==> src/rtl/idex_pipe_reg_pkg.sv <==
// Shared decode/execute types: control-field encodings, the NOP defaults and
// the packed ID/EX bundle that the pipeline latch stores as one register.
package control_unit_types_pkg;

    typedef enum logic [3:0] {
        OPFUNC_NOP  = 4'd0,
        OPFUNC_ADD  = 4'd1,
        OPFUNC_SUB  = 4'd2,
        OPFUNC_AND  = 4'd3,
        OPFUNC_OR   = 4'd4,
        OPFUNC_LW   = 4'd5,
        OPFUNC_SW   = 4'd6,
        OPFUNC_BEQ  = 4'd7,
        OPFUNC_J    = 4'd8,
        OPFUNC_HALT = 4'd9
    } opfunc_t;

    typedef enum logic [1:0] {
        REGDST_RT = 2'd0,
        REGDST_RD = 2'd1,
        REGDST_RA = 2'd2
    } regdst_t;

    typedef enum logic [1:0] {
        MEMTOREG_ALU = 2'd0,
        MEMTOREG_MEM = 2'd1,
        MEMTOREG_NPC = 2'd2
    } memtoreg_t;

    typedef enum logic [3:0] {
        ALUOP_ADD = 4'd0,
        ALUOP_SUB = 4'd1,
        ALUOP_AND = 4'd2,
        ALUOP_OR  = 4'd3,
        ALUOP_XOR = 4'd4,
        ALUOP_SLT = 4'd5,
        ALUOP_SLL = 4'd6,
        ALUOP_SRL = 4'd7
    } aluop_t;

    typedef enum logic {
        EXTOP_ZERO = 1'b0,
        EXTOP_SIGN = 1'b1
    } extop_t;

    // Pending-flush tracker state for the latch controller.
    typedef enum logic {
        PEND_IDLE  = 1'b0,
        PEND_ARMED = 1'b1
    } pend_state_t;

    // Control defaults carried by an inserted bubble. All are the zero
    // encoding, so the reset image and the NOP image are identical.
    localparam regdst_t   NOP_REGDST   = REGDST_RT;
    localparam memtoreg_t NOP_MEMTOREG = MEMTOREG_ALU;
    localparam aluop_t    NOP_ALUOP    = ALUOP_ADD;
    localparam extop_t    NOP_EXTOP    = EXTOP_ZERO;

    typedef struct packed {
        opfunc_t     opfunc;
        regdst_t     regdst;
        memtoreg_t   memtoreg;
        logic        alusrc;
        logic        regwen;
        logic        dweni;
        logic        dreni;
        aluop_t      aluop;
        extop_t      extop;
        logic        halt;
        logic [4:0]  rt;
        logic [4:0]  rd;
        logic [4:0]  shamt;
        logic [15:0] imm;
        logic [31:0] busa;
        logic [31:0] busb;
        logic [31:0] npc;
    } idex_bundle_t;

    function automatic idex_bundle_t nop_bundle();
        idex_bundle_t b;
        b          = '0;
        b.opfunc   = OPFUNC_NOP;
        b.regdst   = NOP_REGDST;
        b.memtoreg = NOP_MEMTOREG;
        b.aluop    = NOP_ALUOP;
        b.extop    = NOP_EXTOP;
        return b;
    endfunction

endpackage

==> src/rtl/idex_pipe_reg_if.sv <==
// ID->EX stage bus: decode-side fields (id_*) and execute-side fields (ex_*).
// master = decode producer / execute consumer, slave = the pipeline latch.
interface idexpipe_if;
    import control_unit_types_pkg::*;

    opfunc_t     id_opfunc;
    regdst_t     id_RegDst;
    memtoreg_t   id_MemtoReg;
    logic        id_ALUSrc;
    logic        id_RegWEN;
    logic        id_dWENi;
    logic        id_dRENi;
    aluop_t      id_ALUOp;
    extop_t      id_ExtOp;
    logic        id_halt;
    logic [4:0]  id_rt;
    logic [4:0]  id_rd;
    logic [4:0]  id_shamt;
    logic [15:0] id_imm;
    logic [31:0] id_busA;
    logic [31:0] id_busB;
    logic [31:0] id_npc;

    opfunc_t     ex_opfunc;
    regdst_t     ex_RegDst;
    memtoreg_t   ex_MemtoReg;
    logic        ex_ALUSrc;
    logic        ex_RegWEN;
    logic        ex_dWENi;
    logic        ex_dRENi;
    aluop_t      ex_ALUOp;
    extop_t      ex_ExtOp;
    logic        ex_halt;
    logic [4:0]  ex_rt;
    logic [4:0]  ex_rd;
    logic [4:0]  ex_shamt;
    logic [15:0] ex_imm;
    logic [31:0] ex_busA;
    logic [31:0] ex_busB;
    logic [31:0] ex_npc;

    modport master (
        output id_opfunc, id_RegDst, id_MemtoReg, id_ALUSrc, id_RegWEN, id_dWENi,
               id_dRENi, id_ALUOp, id_ExtOp, id_halt, id_rt, id_rd, id_shamt,
               id_imm, id_busA, id_busB, id_npc,
        input  ex_opfunc, ex_RegDst, ex_MemtoReg, ex_ALUSrc, ex_RegWEN, ex_dWENi,
               ex_dRENi, ex_ALUOp, ex_ExtOp, ex_halt, ex_rt, ex_rd, ex_shamt,
               ex_imm, ex_busA, ex_busB, ex_npc
    );

    modport slave (
        input  id_opfunc, id_RegDst, id_MemtoReg, id_ALUSrc, id_RegWEN, id_dWENi,
               id_dRENi, id_ALUOp, id_ExtOp, id_halt, id_rt, id_rd, id_shamt,
               id_imm, id_busA, id_busB, id_npc,
        output ex_opfunc, ex_RegDst, ex_MemtoReg, ex_ALUSrc, ex_RegWEN, ex_dWENi,
               ex_dRENi, ex_ALUOp, ex_ExtOp, ex_halt, ex_rt, ex_rd, ex_shamt,
               ex_imm, ex_busA, ex_busB, ex_npc
    );

endinterface

==> src/rtl/idex_pipe_reg_pipe_ctl.sv <==
// Latch controller: decides when the ID/EX latch advances, when it loads a
// NOP, remembers flushes that arrive while frozen, and counts bubbles.
module pipe_ctl
    import control_unit_types_pkg::*;
#(
    parameter int unsigned CNT_W     = 32,
    parameter bit          FLUSH_MEM = 1'b1
) (
    input  logic             CLK,
    input  logic             RST,
    input  logic             ihit,
    input  logic             dmemwait,
    input  logic             flush,
    input  logic             bubble,
    input  logic             halted,
    output logic             adv,
    output logic             load_nop,
    output logic [CNT_W-1:0] bubble_cnt
);

    pend_state_t pend_q;
    pend_state_t pend_d;
    logic        kill;

    // Advance/kill decode and pending-flush next state.
    always_comb begin
        adv      = ihit & ~dmemwait & ~halted;
        kill     = flush | (pend_q == PEND_ARMED);
        load_nop = adv & (kill | bubble);
        pend_d   = pend_q;
        if (adv) begin
            pend_d = PEND_IDLE;
        end else if (flush && FLUSH_MEM) begin
            pend_d = PEND_ARMED;
        end
    end

    // Pending-flush state register.
    always_ff @(posedge CLK or posedge RST) begin
        if (RST) begin
            pend_q <= PEND_IDLE;
        end else begin
            pend_q <= pend_d;
        end
    end

    // Saturating count of NOP loads.
    always_ff @(posedge CLK or posedge RST) begin
        if (RST) begin
            bubble_cnt <= '0;
        end else if (load_nop && (bubble_cnt != '1)) begin
            bubble_cnt <= bubble_cnt + CNT_W'(1);
        end
    end

endmodule

==> src/rtl/idex_pipe_reg.sv <==
// ID->EX pipeline latch. The whole stage is one idex_bundle_t register that
// loads the decode fields or a NOP bundle under control of pipe_ctl.
module idex_pipe_reg
    import control_unit_types_pkg::*;
#(
    parameter int unsigned CNT_W     = 32,
    parameter bit          FLUSH_MEM = 1'b1
) (
    input  logic             CLK,
    input  logic             RST,
    input  logic             ihit,
    input  logic             dmemwait,
    input  logic             flush,
    input  logic             bubble,
    idexpipe_if.slave        bus,
    output logic             ex_valid,
    output logic [CNT_W-1:0] bubble_cnt
);

    idex_bundle_t id_d;
    idex_bundle_t ex_q;
    logic         adv;
    logic         load_nop;

    pipe_ctl #(
        .CNT_W     (CNT_W),
        .FLUSH_MEM (FLUSH_MEM)
    ) u_ctl (
        .CLK        (CLK),
        .RST        (RST),
        .ihit       (ihit),
        .dmemwait   (dmemwait),
        .flush      (flush),
        .bubble     (bubble),
        .halted     (ex_q.halt),
        .adv        (adv),
        .load_nop   (load_nop),
        .bubble_cnt (bubble_cnt)
    );

    // Gather the decode-side fields into one bundle.
    always_comb begin
        id_d          = '0;
        id_d.opfunc   = bus.id_opfunc;
        id_d.regdst   = bus.id_RegDst;
        id_d.memtoreg = bus.id_MemtoReg;
        id_d.alusrc   = bus.id_ALUSrc;
        id_d.regwen   = bus.id_RegWEN;
        id_d.dweni    = bus.id_dWENi;
        id_d.dreni    = bus.id_dRENi;
        id_d.aluop    = bus.id_ALUOp;
        id_d.extop    = bus.id_ExtOp;
        id_d.halt     = bus.id_halt;
        id_d.rt       = bus.id_rt;
        id_d.rd       = bus.id_rd;
        id_d.shamt    = bus.id_shamt;
        id_d.imm      = bus.id_imm;
        id_d.busa     = bus.id_busA;
        id_d.busb     = bus.id_busB;
        id_d.npc      = bus.id_npc;
    end

    // Stage register: hold when frozen, otherwise load NOP or decode bundle.
    always_ff @(posedge CLK or posedge RST) begin
        if (RST) begin
            ex_q     <= nop_bundle();
            ex_valid <= 1'b0;
        end else if (adv) begin
            if (load_nop) begin
                ex_q     <= nop_bundle();
                ex_valid <= 1'b0;
            end else begin
                ex_q     <= id_d;
                ex_valid <= 1'b1;
            end
        end
    end

    assign bus.ex_opfunc   = ex_q.opfunc;
    assign bus.ex_RegDst   = ex_q.regdst;
    assign bus.ex_MemtoReg = ex_q.memtoreg;
    assign bus.ex_ALUSrc   = ex_q.alusrc;
    assign bus.ex_RegWEN   = ex_q.regwen;
    assign bus.ex_dWENi    = ex_q.dweni;
    assign bus.ex_dRENi    = ex_q.dreni;
    assign bus.ex_ALUOp    = ex_q.aluop;
    assign bus.ex_ExtOp    = ex_q.extop;
    assign bus.ex_halt     = ex_q.halt;
    assign bus.ex_rt       = ex_q.rt;
    assign bus.ex_rd       = ex_q.rd;
    assign bus.ex_shamt    = ex_q.shamt;
    assign bus.ex_imm      = ex_q.imm;
    assign bus.ex_busA     = ex_q.busa;
    assign bus.ex_busB     = ex_q.busb;
    assign bus.ex_npc      = ex_q.npc;

endmodule

==> src/flat_wrapper.sv <==
// flat-port wrapper written by rule: the top's interface ports become plain ports
module idex_pipe_reg_flat import control_unit_types_pkg::*;
#(
    parameter int unsigned CNT_W     = 32,
    parameter bit          FLUSH_MEM = 1'b1
)
  (CLK, RST, ihit, dmemwait, flush, bubble, ex_valid, bubble_cnt, bus_id_opfunc, bus_id_RegDst, bus_id_MemtoReg, bus_id_ALUSrc, bus_id_RegWEN, bus_id_dWENi, bus_id_dRENi, bus_id_ALUOp, bus_id_ExtOp, bus_id_halt, bus_id_rt, bus_id_rd, bus_id_shamt, bus_id_imm, bus_id_busA, bus_id_busB, bus_id_npc, bus_ex_opfunc, bus_ex_RegDst, bus_ex_MemtoReg, bus_ex_ALUSrc, bus_ex_RegWEN, bus_ex_dWENi, bus_ex_dRENi, bus_ex_ALUOp, bus_ex_ExtOp, bus_ex_halt, bus_ex_rt, bus_ex_rd, bus_ex_shamt, bus_ex_imm, bus_ex_busA, bus_ex_busB, bus_ex_npc);
  idexpipe_if bus_i ();
  input  logic CLK;
  input  logic RST;
  input  logic ihit;
  input  logic dmemwait;
  input  logic flush;
  input  logic bubble;
  output logic ex_valid;
  output logic [CNT_W-1:0] bubble_cnt;
  input wire logic [$bits(bus_i.id_opfunc)-1:0] bus_id_opfunc;
  input wire logic [$bits(bus_i.id_RegDst)-1:0] bus_id_RegDst;
  input wire logic [$bits(bus_i.id_MemtoReg)-1:0] bus_id_MemtoReg;
  input wire logic [$bits(bus_i.id_ALUSrc)-1:0] bus_id_ALUSrc;
  input wire logic [$bits(bus_i.id_RegWEN)-1:0] bus_id_RegWEN;
  input wire logic [$bits(bus_i.id_dWENi)-1:0] bus_id_dWENi;
  input wire logic [$bits(bus_i.id_dRENi)-1:0] bus_id_dRENi;
  input wire logic [$bits(bus_i.id_ALUOp)-1:0] bus_id_ALUOp;
  input wire logic [$bits(bus_i.id_ExtOp)-1:0] bus_id_ExtOp;
  input wire logic [$bits(bus_i.id_halt)-1:0] bus_id_halt;
  input wire logic [$bits(bus_i.id_rt)-1:0] bus_id_rt;
  input wire logic [$bits(bus_i.id_rd)-1:0] bus_id_rd;
  input wire logic [$bits(bus_i.id_shamt)-1:0] bus_id_shamt;
  input wire logic [$bits(bus_i.id_imm)-1:0] bus_id_imm;
  input wire logic [$bits(bus_i.id_busA)-1:0] bus_id_busA;
  input wire logic [$bits(bus_i.id_busB)-1:0] bus_id_busB;
  input wire logic [$bits(bus_i.id_npc)-1:0] bus_id_npc;
  output wire logic [$bits(bus_i.ex_opfunc)-1:0] bus_ex_opfunc;
  output wire logic [$bits(bus_i.ex_RegDst)-1:0] bus_ex_RegDst;
  output wire logic [$bits(bus_i.ex_MemtoReg)-1:0] bus_ex_MemtoReg;
  output wire logic [$bits(bus_i.ex_ALUSrc)-1:0] bus_ex_ALUSrc;
  output wire logic [$bits(bus_i.ex_RegWEN)-1:0] bus_ex_RegWEN;
  output wire logic [$bits(bus_i.ex_dWENi)-1:0] bus_ex_dWENi;
  output wire logic [$bits(bus_i.ex_dRENi)-1:0] bus_ex_dRENi;
  output wire logic [$bits(bus_i.ex_ALUOp)-1:0] bus_ex_ALUOp;
  output wire logic [$bits(bus_i.ex_ExtOp)-1:0] bus_ex_ExtOp;
  output wire logic [$bits(bus_i.ex_halt)-1:0] bus_ex_halt;
  output wire logic [$bits(bus_i.ex_rt)-1:0] bus_ex_rt;
  output wire logic [$bits(bus_i.ex_rd)-1:0] bus_ex_rd;
  output wire logic [$bits(bus_i.ex_shamt)-1:0] bus_ex_shamt;
  output wire logic [$bits(bus_i.ex_imm)-1:0] bus_ex_imm;
  output wire logic [$bits(bus_i.ex_busA)-1:0] bus_ex_busA;
  output wire logic [$bits(bus_i.ex_busB)-1:0] bus_ex_busB;
  output wire logic [$bits(bus_i.ex_npc)-1:0] bus_ex_npc;
  assign bus_i.id_opfunc = bus_id_opfunc;
  assign bus_i.id_RegDst = bus_id_RegDst;
  assign bus_i.id_MemtoReg = bus_id_MemtoReg;
  assign bus_i.id_ALUSrc = bus_id_ALUSrc;
  assign bus_i.id_RegWEN = bus_id_RegWEN;
  assign bus_i.id_dWENi = bus_id_dWENi;
  assign bus_i.id_dRENi = bus_id_dRENi;
  assign bus_i.id_ALUOp = bus_id_ALUOp;
  assign bus_i.id_ExtOp = bus_id_ExtOp;
  assign bus_i.id_halt = bus_id_halt;
  assign bus_i.id_rt = bus_id_rt;
  assign bus_i.id_rd = bus_id_rd;
  assign bus_i.id_shamt = bus_id_shamt;
  assign bus_i.id_imm = bus_id_imm;
  assign bus_i.id_busA = bus_id_busA;
  assign bus_i.id_busB = bus_id_busB;
  assign bus_i.id_npc = bus_id_npc;
  assign bus_ex_opfunc = bus_i.ex_opfunc;
  assign bus_ex_RegDst = bus_i.ex_RegDst;
  assign bus_ex_MemtoReg = bus_i.ex_MemtoReg;
  assign bus_ex_ALUSrc = bus_i.ex_ALUSrc;
  assign bus_ex_RegWEN = bus_i.ex_RegWEN;
  assign bus_ex_dWENi = bus_i.ex_dWENi;
  assign bus_ex_dRENi = bus_i.ex_dRENi;
  assign bus_ex_ALUOp = bus_i.ex_ALUOp;
  assign bus_ex_ExtOp = bus_i.ex_ExtOp;
  assign bus_ex_halt = bus_i.ex_halt;
  assign bus_ex_rt = bus_i.ex_rt;
  assign bus_ex_rd = bus_i.ex_rd;
  assign bus_ex_shamt = bus_i.ex_shamt;
  assign bus_ex_imm = bus_i.ex_imm;
  assign bus_ex_busA = bus_i.ex_busA;
  assign bus_ex_busB = bus_i.ex_busB;
  assign bus_ex_npc = bus_i.ex_npc;
  idex_pipe_reg #(.CNT_W(CNT_W), .FLUSH_MEM(FLUSH_MEM)) u_core (.CLK(CLK), .RST(RST), .ihit(ihit), .dmemwait(dmemwait), .flush(flush), .bubble(bubble), .bus(bus_i), .ex_valid(ex_valid), .bubble_cnt(bubble_cnt));
endmodule
==> config.mk <==
export PLATFORM = asap7
export DESIGN_NAME = idex_pipe_reg_flat
export DESIGN_NICKNAME = d
export VERILOG_FILES = /design/src/rtl/idex_pipe_reg_pkg.sv /design/src/rtl/idex_pipe_reg_if.sv /design/src/rtl/idex_pipe_reg_pipe_ctl.sv /design/src/rtl/idex_pipe_reg.sv /design/src/flat_wrapper.sv
export SDC_FILE = /design/constraint.sdc
export NUM_CORES = 1
export LEC_CHECK = 0
export BUFFER_PORTS_ARGS = -buffer_cell BUFx3_ASAP7_75t_R
export CORE_ASPECT_RATIO = 2
export CORE_MARGIN = 1
export CORE_UTILIZATION = 35
export CORNER = TC
export CTS_CLUSTER_DIAMETER = 5
export DETAILED_ROUTE_END_ITERATION = 10
export PLACE_DENSITY = 0.64
export SLEW_MARGIN = 20
export SYNTH_ARGS = -nofsm -noshare
export SYNTH_HDL_FRONTEND = slang
export SYNTH_SLANG_ARGS = --single-unit
==> constraint.sdc <==
# times in ps, capacitances in fF
create_clock -name CLK -period 543 [get_ports CLK]
set_input_delay 27.15 -clock CLK [delete_from_list [all_inputs] [get_ports CLK]]
set_output_delay 27.15 -clock CLK [all_outputs]
set_load 2 [all_outputs]
==> results.toml, run 1 <==
[global_route]
grt_overflow = 0
grt_pass1_wl_um = 5360
grt_pass1_vias = 10200
globalRoutem2Util_pct = 20.7
grtUsagem3_pct = 20.5
top_usage_layer = "M2"
grt_use_total_pct = 9.90
grt_max_degree = 147
globalRoutem4Util_pct = 4.13

[sta]
final.min_clock_period_ps = 390
drv_slew = 138
final_hold_viol_count = 0
worst_pin_slew_ps = 445
hold_slack_ps = 5.50
tns_ps = 0
fin_crit_sh_pct = 71.8
finalClockSkew_ps = 6.92
setup_viol = 0
rsz0062_at_grt = "false"
slew_headroom_pct = -38.9
max_freq_mhz = 2570

[pwr]
cellPowerDensity_mw_per_mm2 = 5150
vdd_drop_max_mv = 1.94
p_leak_nw = 154

[routing]
finalWirelength_um = 3380
wl_per_cell_um = 1.89
dr.pass1.iters = 4
ant_nets = 0
post-route-drc-count = 0
drtIter0Drc = 268
vias = 10700
viasPerCell = 5.96

[logic_synthesis]
synth_comb_area_leader = "simple AND/OR/NAND/NOR gates"
synthCells = 813
synthTopCellsByArea = "DFFASRHQNx1 (58%), AND3x1 (11%), AO21x1 (11%)"
synth_top_area_share_pct = 57.6
synthAdderAreaFrac_pct = 0
yosysMostFrequentCell = "INVx1"
synth_ff_type = "DFFASRHQNx1"
ys_seq_area_share_pct = 57.6
yosysTopAreaCell = "DFFASRHQNx1"
ys_warn_count = 1
synthSimpleGateAreaFrac_pct = 17.0
ys_types = 19
synth_compound_area_share_pct = 11.3
synth_xor_area_share_pct = 3.90
syn-cell-area_um2 = 118
async_flop_share_pct = 100
syn_avg_cell_area_um2 = 0.145
yosys-top-cells-count = "INVx1 (182), DFFASRHQNx1 (179), AND3x1 (146), AO21x1 (144), BUFx2 (50)"
ys_ff_latch = 179

[placement]
port_buffers = 328
place.gp.congestion = 0.561
dp_hpwl_um = 2250

[layout]
fillers = 1580
antenna_cells_inserted = 0
multi_input_area_um2 = 38.0
layout-drive-gt1-share_pct = 43.5
register_area_um2 = 67.9
syn2layout_area_growth_pct = 58.0
nNetsFinal = 1736

[floorplanning]
core-area_um2 = 331
die-area_um2 = 419
die_h_um = 28.0
io_pins = 329
row_count = 95
start_util_pct = 35.6
die_w_um = 15.0

[critical_path]
r2r-end = "u_core.u_ctl.bubble_cnt[3]"
timing.rr.start = "u_core.u_ctl.bubble_cnt[0]"
r2r_setup_slack_ps = 153
cp_max_fo = 18
required_ps = 601
startpoint_type = "flop"
critPathArrivalTime_ps = 447
cp_slowest_cell = "DFFASRHQNx1"
crit_chain = "OR5x1 -> OR5x1 -> NOR3x1 -> BUFx3 -> OR5x1 -> XNOR2x2"
crit_top_cell = "OR5x1"
endpoint_kind = "flop"
rr_worst_depth = 6
setup.worst_path.class = "reg2reg"
slowest_delay_ps = 83

[clock_tree]
htreeDepth = 4
clock_latency_ps = 80
cts_tree = "built"
cts-root-buf = "BUFx8"
path_clk_slew_ps = 15
cts.sink_count = 179
ctsLongestPathBuffers = 2
numCtsBuffers = 17

[worst_hold_path]
holdCritStartpoint = "flush"
hold_path_depth = 4
hp-class = "in2reg"
holdPathEnd = "u_core.u_ctl.pend_q"

[outcome]
status = "finished with violations"
violations = "slew limit"

[job]
maxCapViolCount = 0
[sequential cells by signal, summed over array words and instances (netlist names)]
signal                   cells
u_core.bus.ex_ALUOp          4
u_core.bus.ex_ALUSrc         1
u_core.bus.ex_ExtOp          1
u_core.bus.ex_MemtoReg       2
u_core.bus.ex_RegDst         2
u_core.bus.ex_RegWEN         1
u_core.bus.ex_busA          32
u_core.bus.ex_busB          32
u_core.bus.ex_dRENi          1
u_core.bus.ex_dWENi          1
u_core.bus.ex_halt           1
u_core.bus.ex_imm           16
u_core.bus.ex_npc           32
u_core.bus.ex_opfunc         4
u_core.bus.ex_rd             5
u_core.bus.ex_rt             5
u_core.bus.ex_shamt          5
u_core.ex_valid              1
u_core.u_ctl.bubble_cnt     32
u_core.u_ctl.pend_q          1
[where the power goes]
group / internal, mW / switching (mW)
sequential: 0.290 / 0.0175
combinational: 0.120 / 0.117
clock: 0.235 / 0.179
total: 0.646 / 0.313
[final cells by class]
| class | count | share of cell area [%] |
|---|---|---|
| Clock inverter | 13 | 1.28 |
| Inverter | 182 | 4.30 |
| Sequential cell | 179 | 36.4 |
| Multi-Input combinational cell | 397 | 20.4 |
| Timing Repair Buffer | 629 | 27.4 |
| Tap cell | 190 | 2.97 |
| Tie cell | 179 | 4.20 |
| Clock buffer | 19 | 3.04 |
[through the flow]
stage | util, % | setup slack [ps] | std cells | power (mW) | cell area (µm²)
2_1_floorplan | - | 27.1 | 991 | 0.427 | 126
3_3_place_gp | 47.4 | 172 | 1462 | 0.512 | 157
3_5_place_dp | 47.4 | 164 | 1462 | 0.513 | 157
4_1_cts | 56.2 | 156 | 1787 | 0.965 | 186
5_1_grt | 56.3 | 149 | 1788 | 0.991 | 186
6_report | 56.3 | 153 | 1788 | 0.959 | 186
[cell usage in the layout (no fill, tap or decap), drive strengths merged]
cell type,instances
INV,190
TIEHI,179
OAI21,4
OR2,6
OA21,2
OR5,11
AND2,3
DFFASRHQN,179
OR3,20
XNOR2,28
NOR3,2
CKINVDC,5
OR4,31
AND3,146
AO21,144
BUF,648
[cell families after synthesis]
group,count (synthesis)
xor gates and xnor gates,28
DFF,179
and+or+nand+nor,219
other,1
AOI/OAI and AO/OA,150
buffers and inverters,236
[what timing repair did]
| item | CTS | global route |
|---|---|---|
| endpoints found under the hold margin | 224 | 5 |
| hold buffers | 293 | 1 |
| gates resized for setup | 0 | 0 |
| setup buffers | 0 | 0 |
[critical path, delay by kind of cell, from the launching register on]
kind | cells | cell delay [ps]
xor+xnor | 1 | 25
buf+inv | 1 | 53
flops | 1 | 83
simple gates | 4 | 202
[how the worst max path moves through the flow]
stage	from	to	slack [ps]	cells after the start
floorplan	RST	u_core.bus.ex_ALUOp[0]	27	1
global placement	u_core.u_ctl.bubble_cnt[0]	u_core.u_ctl.bubble_cnt[3]	172	6
detailed placement	u_core.u_ctl.bubble_cnt[0]	u_core.u_ctl.bubble_cnt[3]	164	6
CTS	u_core.u_ctl.bubble_cnt[0]	u_core.u_ctl.bubble_cnt[3]	156	6
global route	u_core.u_ctl.bubble_cnt[0]	u_core.u_ctl.bubble_cnt[3]	149	6
finish	u_core.u_ctl.bubble_cnt[0]	u_core.u_ctl.bubble_cnt[3]	153	6
[per-layer routing]
layer | wire length [µm] | part of all wire (%)
M4 | 410 | 12
M2 | 1140 | 34
M3 | 1700 | 50
M5 | 135 | 4.0
M7 | 0 | 0
M6 | 0 | 0
Power figures use the tool's default switching activity.
==> run 2, diff against run 1 <==
- ABC_AREA: default -> 1
- PLACE_DENSITY: 0.64 -> 0.66
- clock period: 543 -> 340 ps (I/O delays scaled with it)
==> run 2 against run 1 <==
Effect of this change: the flow finishes with violations (hold timing); critical path depth increased by 1; first-iteration DRC count decreased by 35%; clock power increased by 64%; count of clock-buffer cells in the layout decreased by 1; highest routed layer unchanged; non-clock buffer count increased by 198; flip-flop and latch count unchanged; sequential share of layout area decreased by 3.8 points; worst setup slack got worse by 130 ps; critical endpoint is now u_core.u_ctl.bubble_cnt[30]; via count increased by 8.7%; cell area increased by 12%; routed wire length increased by 19%.
==> results.toml, run 2 <==
[critical_path]
rr_worst_depth = 7
r2r_setup_slack_ps = 19
timing.rr.start = "u_core.u_ctl.bubble_cnt[9]"
cp_max_fo = 6
startpoint_type = "flop"
endpoint_kind = "flop"
r2r-end = "u_core.u_ctl.bubble_cnt[30]"
required_ps = 397
crit_top_cell = "NAND2x1"
crit_chain = "NOR2x2 -> NAND2x1 -> NOR2x1 -> AND2x2 -> AOI21x1 -> OAI21x1 -> NAND2x1"
setup.worst_path.class = "reg2reg"
cp_slowest_cell = "DFFASRHQNx1"
critPathArrivalTime_ps = 378
slowest_delay_ps = 80

[sta]
tns_ps = 0
finalClockSkew_ps = 7.11
max_freq_mhz = 3110
hold_slack_ps = -11.8
fin_crit_sh_pct = 94.4
setup_slack_ps = 19.0
worst_pin_slew_ps = 264
slew_headroom_pct = 17.6
final_hold_viol_count = 10
rsz0062_at_grt = "false"
setup_viol = 0
drv_slew = 0
final.min_clock_period_ps = 321

[floorplanning]
die-area_um2 = 435
core-area_um2 = 345
die_w_um = 15.3
start_util_pct = 35.6
die_h_um = 28.5
io_pins = 329
row_count = 97

[logic_synthesis]
ys_ff_latch = 179
synth_ff_type = "DFFASRHQNx1"
synth_compound_area_share_pct = 18.5
synth_xor_area_share_pct = 3.00
ys_warn_count = 1
synthSimpleGateAreaFrac_pct = 14.3
synthAdderAreaFrac_pct = 0
synthTopCellsByArea = "DFFASRHQNx1 (55%), AO22x1 (15%), INVx1 (6.8%)"
syn-cell-area_um2 = 123
syn_avg_cell_area_um2 = 0.156
ys_seq_area_share_pct = 55.2
synth_top_area_share_pct = 55.2
ys_types = 20
synthCells = 789
yosysMostFrequentCell = "INVx1"
yosys-top-cells-count = "INVx1 (190), DFFASRHQNx1 (179), AO22x1 (144), NAND2x1 (76), NOR2x1 (67)"
yosysTopAreaCell = "DFFASRHQNx1"
async_flop_share_pct = 100
synth_comb_area_leader = "compound AO/OA/AOI/OAI gates"

[clock_tree]
post-cts-setup-buffer-count = 0
numCtsBuffers = 17
clock_latency_ps = 80
cts_tree = "built"
ctsLongestPathBuffers = 2
cts-root-buf = "BUFx8"
cts.sink_count = 179
path_clk_slew_ps = 15
htreeDepth = 4

[layout]
nNetsFinal = 1929
syn2layout_area_growth_pct = 69.4
design_area_um2 = 208
antenna_cells_inserted = 0
layout-drive-gt1-share_pct = 50.6
fillers = 1519
final_common_cell = "BUFx2"
final_cell_mix = "BUFx2 (479), BUFx3 (342), INVx1 (188)"

[global_route]
grt_use_total_pct = 10.2
grt_overflow = 0
grt_max_degree = 111
grt_pass1_wl_um = 5530
grt_pass1_vias = 10400

[job]
maxCapViolCount = 0

[routing]
dr.pass1.iters = 4
finalWirelength_um = 4040
wl_per_cell_um = 2.03
vias = 11600
ant_nets = 0
post-route-drc-count = 0
drtIter0Drc = 174
viasPerCell = 5.84

[placement]
place.gp.congestion = 0.599
port_buffers = 328
dp_hpwl_um = 2650
pre_cts_slack_ps = 22.8
dpl-instance-area_um2 = 165

[pwr]
cellPowerDensity_mw_per_mm2 = 7490
p_leak_nw = 173
vdd_drop_max_mv = 4.15
power_mw = 1.56

[outcome]
status = "finished with violations"
violations = "hold timing"

[worst_hold_path]
hp-class = "in2async"
==> run 2: worst max-delay path, delay by kind of cell, from the launching register on <==
family	cells	cell delay, ps
and+or+nand+nor	5	143
AOI/OAI and AO/OA	2	72
DFF	1	80
==> run 2: what timing repair did <==
action / in CTS / in global routing
hold buffers: 303 / 175
hold endpoints to repair: 229 / 157
gates resized for setup: 0 / 0
==> run 2: how the worst max path moves through the flow <==
stage,from,endpoint,cells after the start
finish,u_core.u_ctl.bubble_cnt[9],u_core.u_ctl.bubble_cnt[30],7
global route,u_core.u_ctl.bubble_cnt[9],u_core.u_ctl.bubble_cnt[27],7
CTS,u_core.u_ctl.bubble_cnt[9],u_core.u_ctl.bubble_cnt[27],7
detailed placement,u_core.u_ctl.bubble_cnt[9],u_core.u_ctl.bubble_cnt[28],7
global placement,u_core.u_ctl.bubble_cnt[9],u_core.u_ctl.bubble_cnt[27],7
floorplan,u_core.u_ctl.bubble_cnt[25],u_core.u_ctl.bubble_cnt[14],7
==> run 2: cells by family after synthesis <==
family,Yosys count
buffers and inverters,225
AO/OA/AOI/OAI,178
XOR/XNOR,23
AND/OR/NAND/NOR,183
flip-flops,179
other,1
==> run 2: routing by layer <==
metal  up-vias  GRT usage (%)  wire [µm]
M1        4293              -          -
M2        6258           17.7       1160
M3         837           22.7       2230
M4         196           4.74        452
M5           0           4.71        195
M6           0              0          0
M7           -              0          0
==> run 2: layout make-up <==
| cell class | instances | area (µm²) | area share (%) |
|---|---|---|---|
| sequential | 179 | 67.9 | 32.6 |
| timing repair buffer | 827 | 65.8 | 31.6 |
| multi-input combinational | 384 | 44.0 | 21.1 |
| inverter | 190 | 8.38 | 4.03 |
| tie | 179 | 7.83 | 3.76 |
| tap | 194 | 5.66 | 2.72 |
| clock buffer | 18 | 5.38 | 2.58 |
| clock inverter | 14 | 3.34 | 1.60 |
==> run 2: power by group <==
part	switching (mW)	internal, mW
Clock	0.310	0.370
Combinational	0.195	0.214
Sequential	0.0244	0.445
==> run 2: stage by stage <==
stage               std cells  util, %
floorplan                 967        -
global placement         1475     47.7
detailed placement       1475     47.7
CTS                      1810     56.6
global route             1985     60.3
finish                   1985     60.3
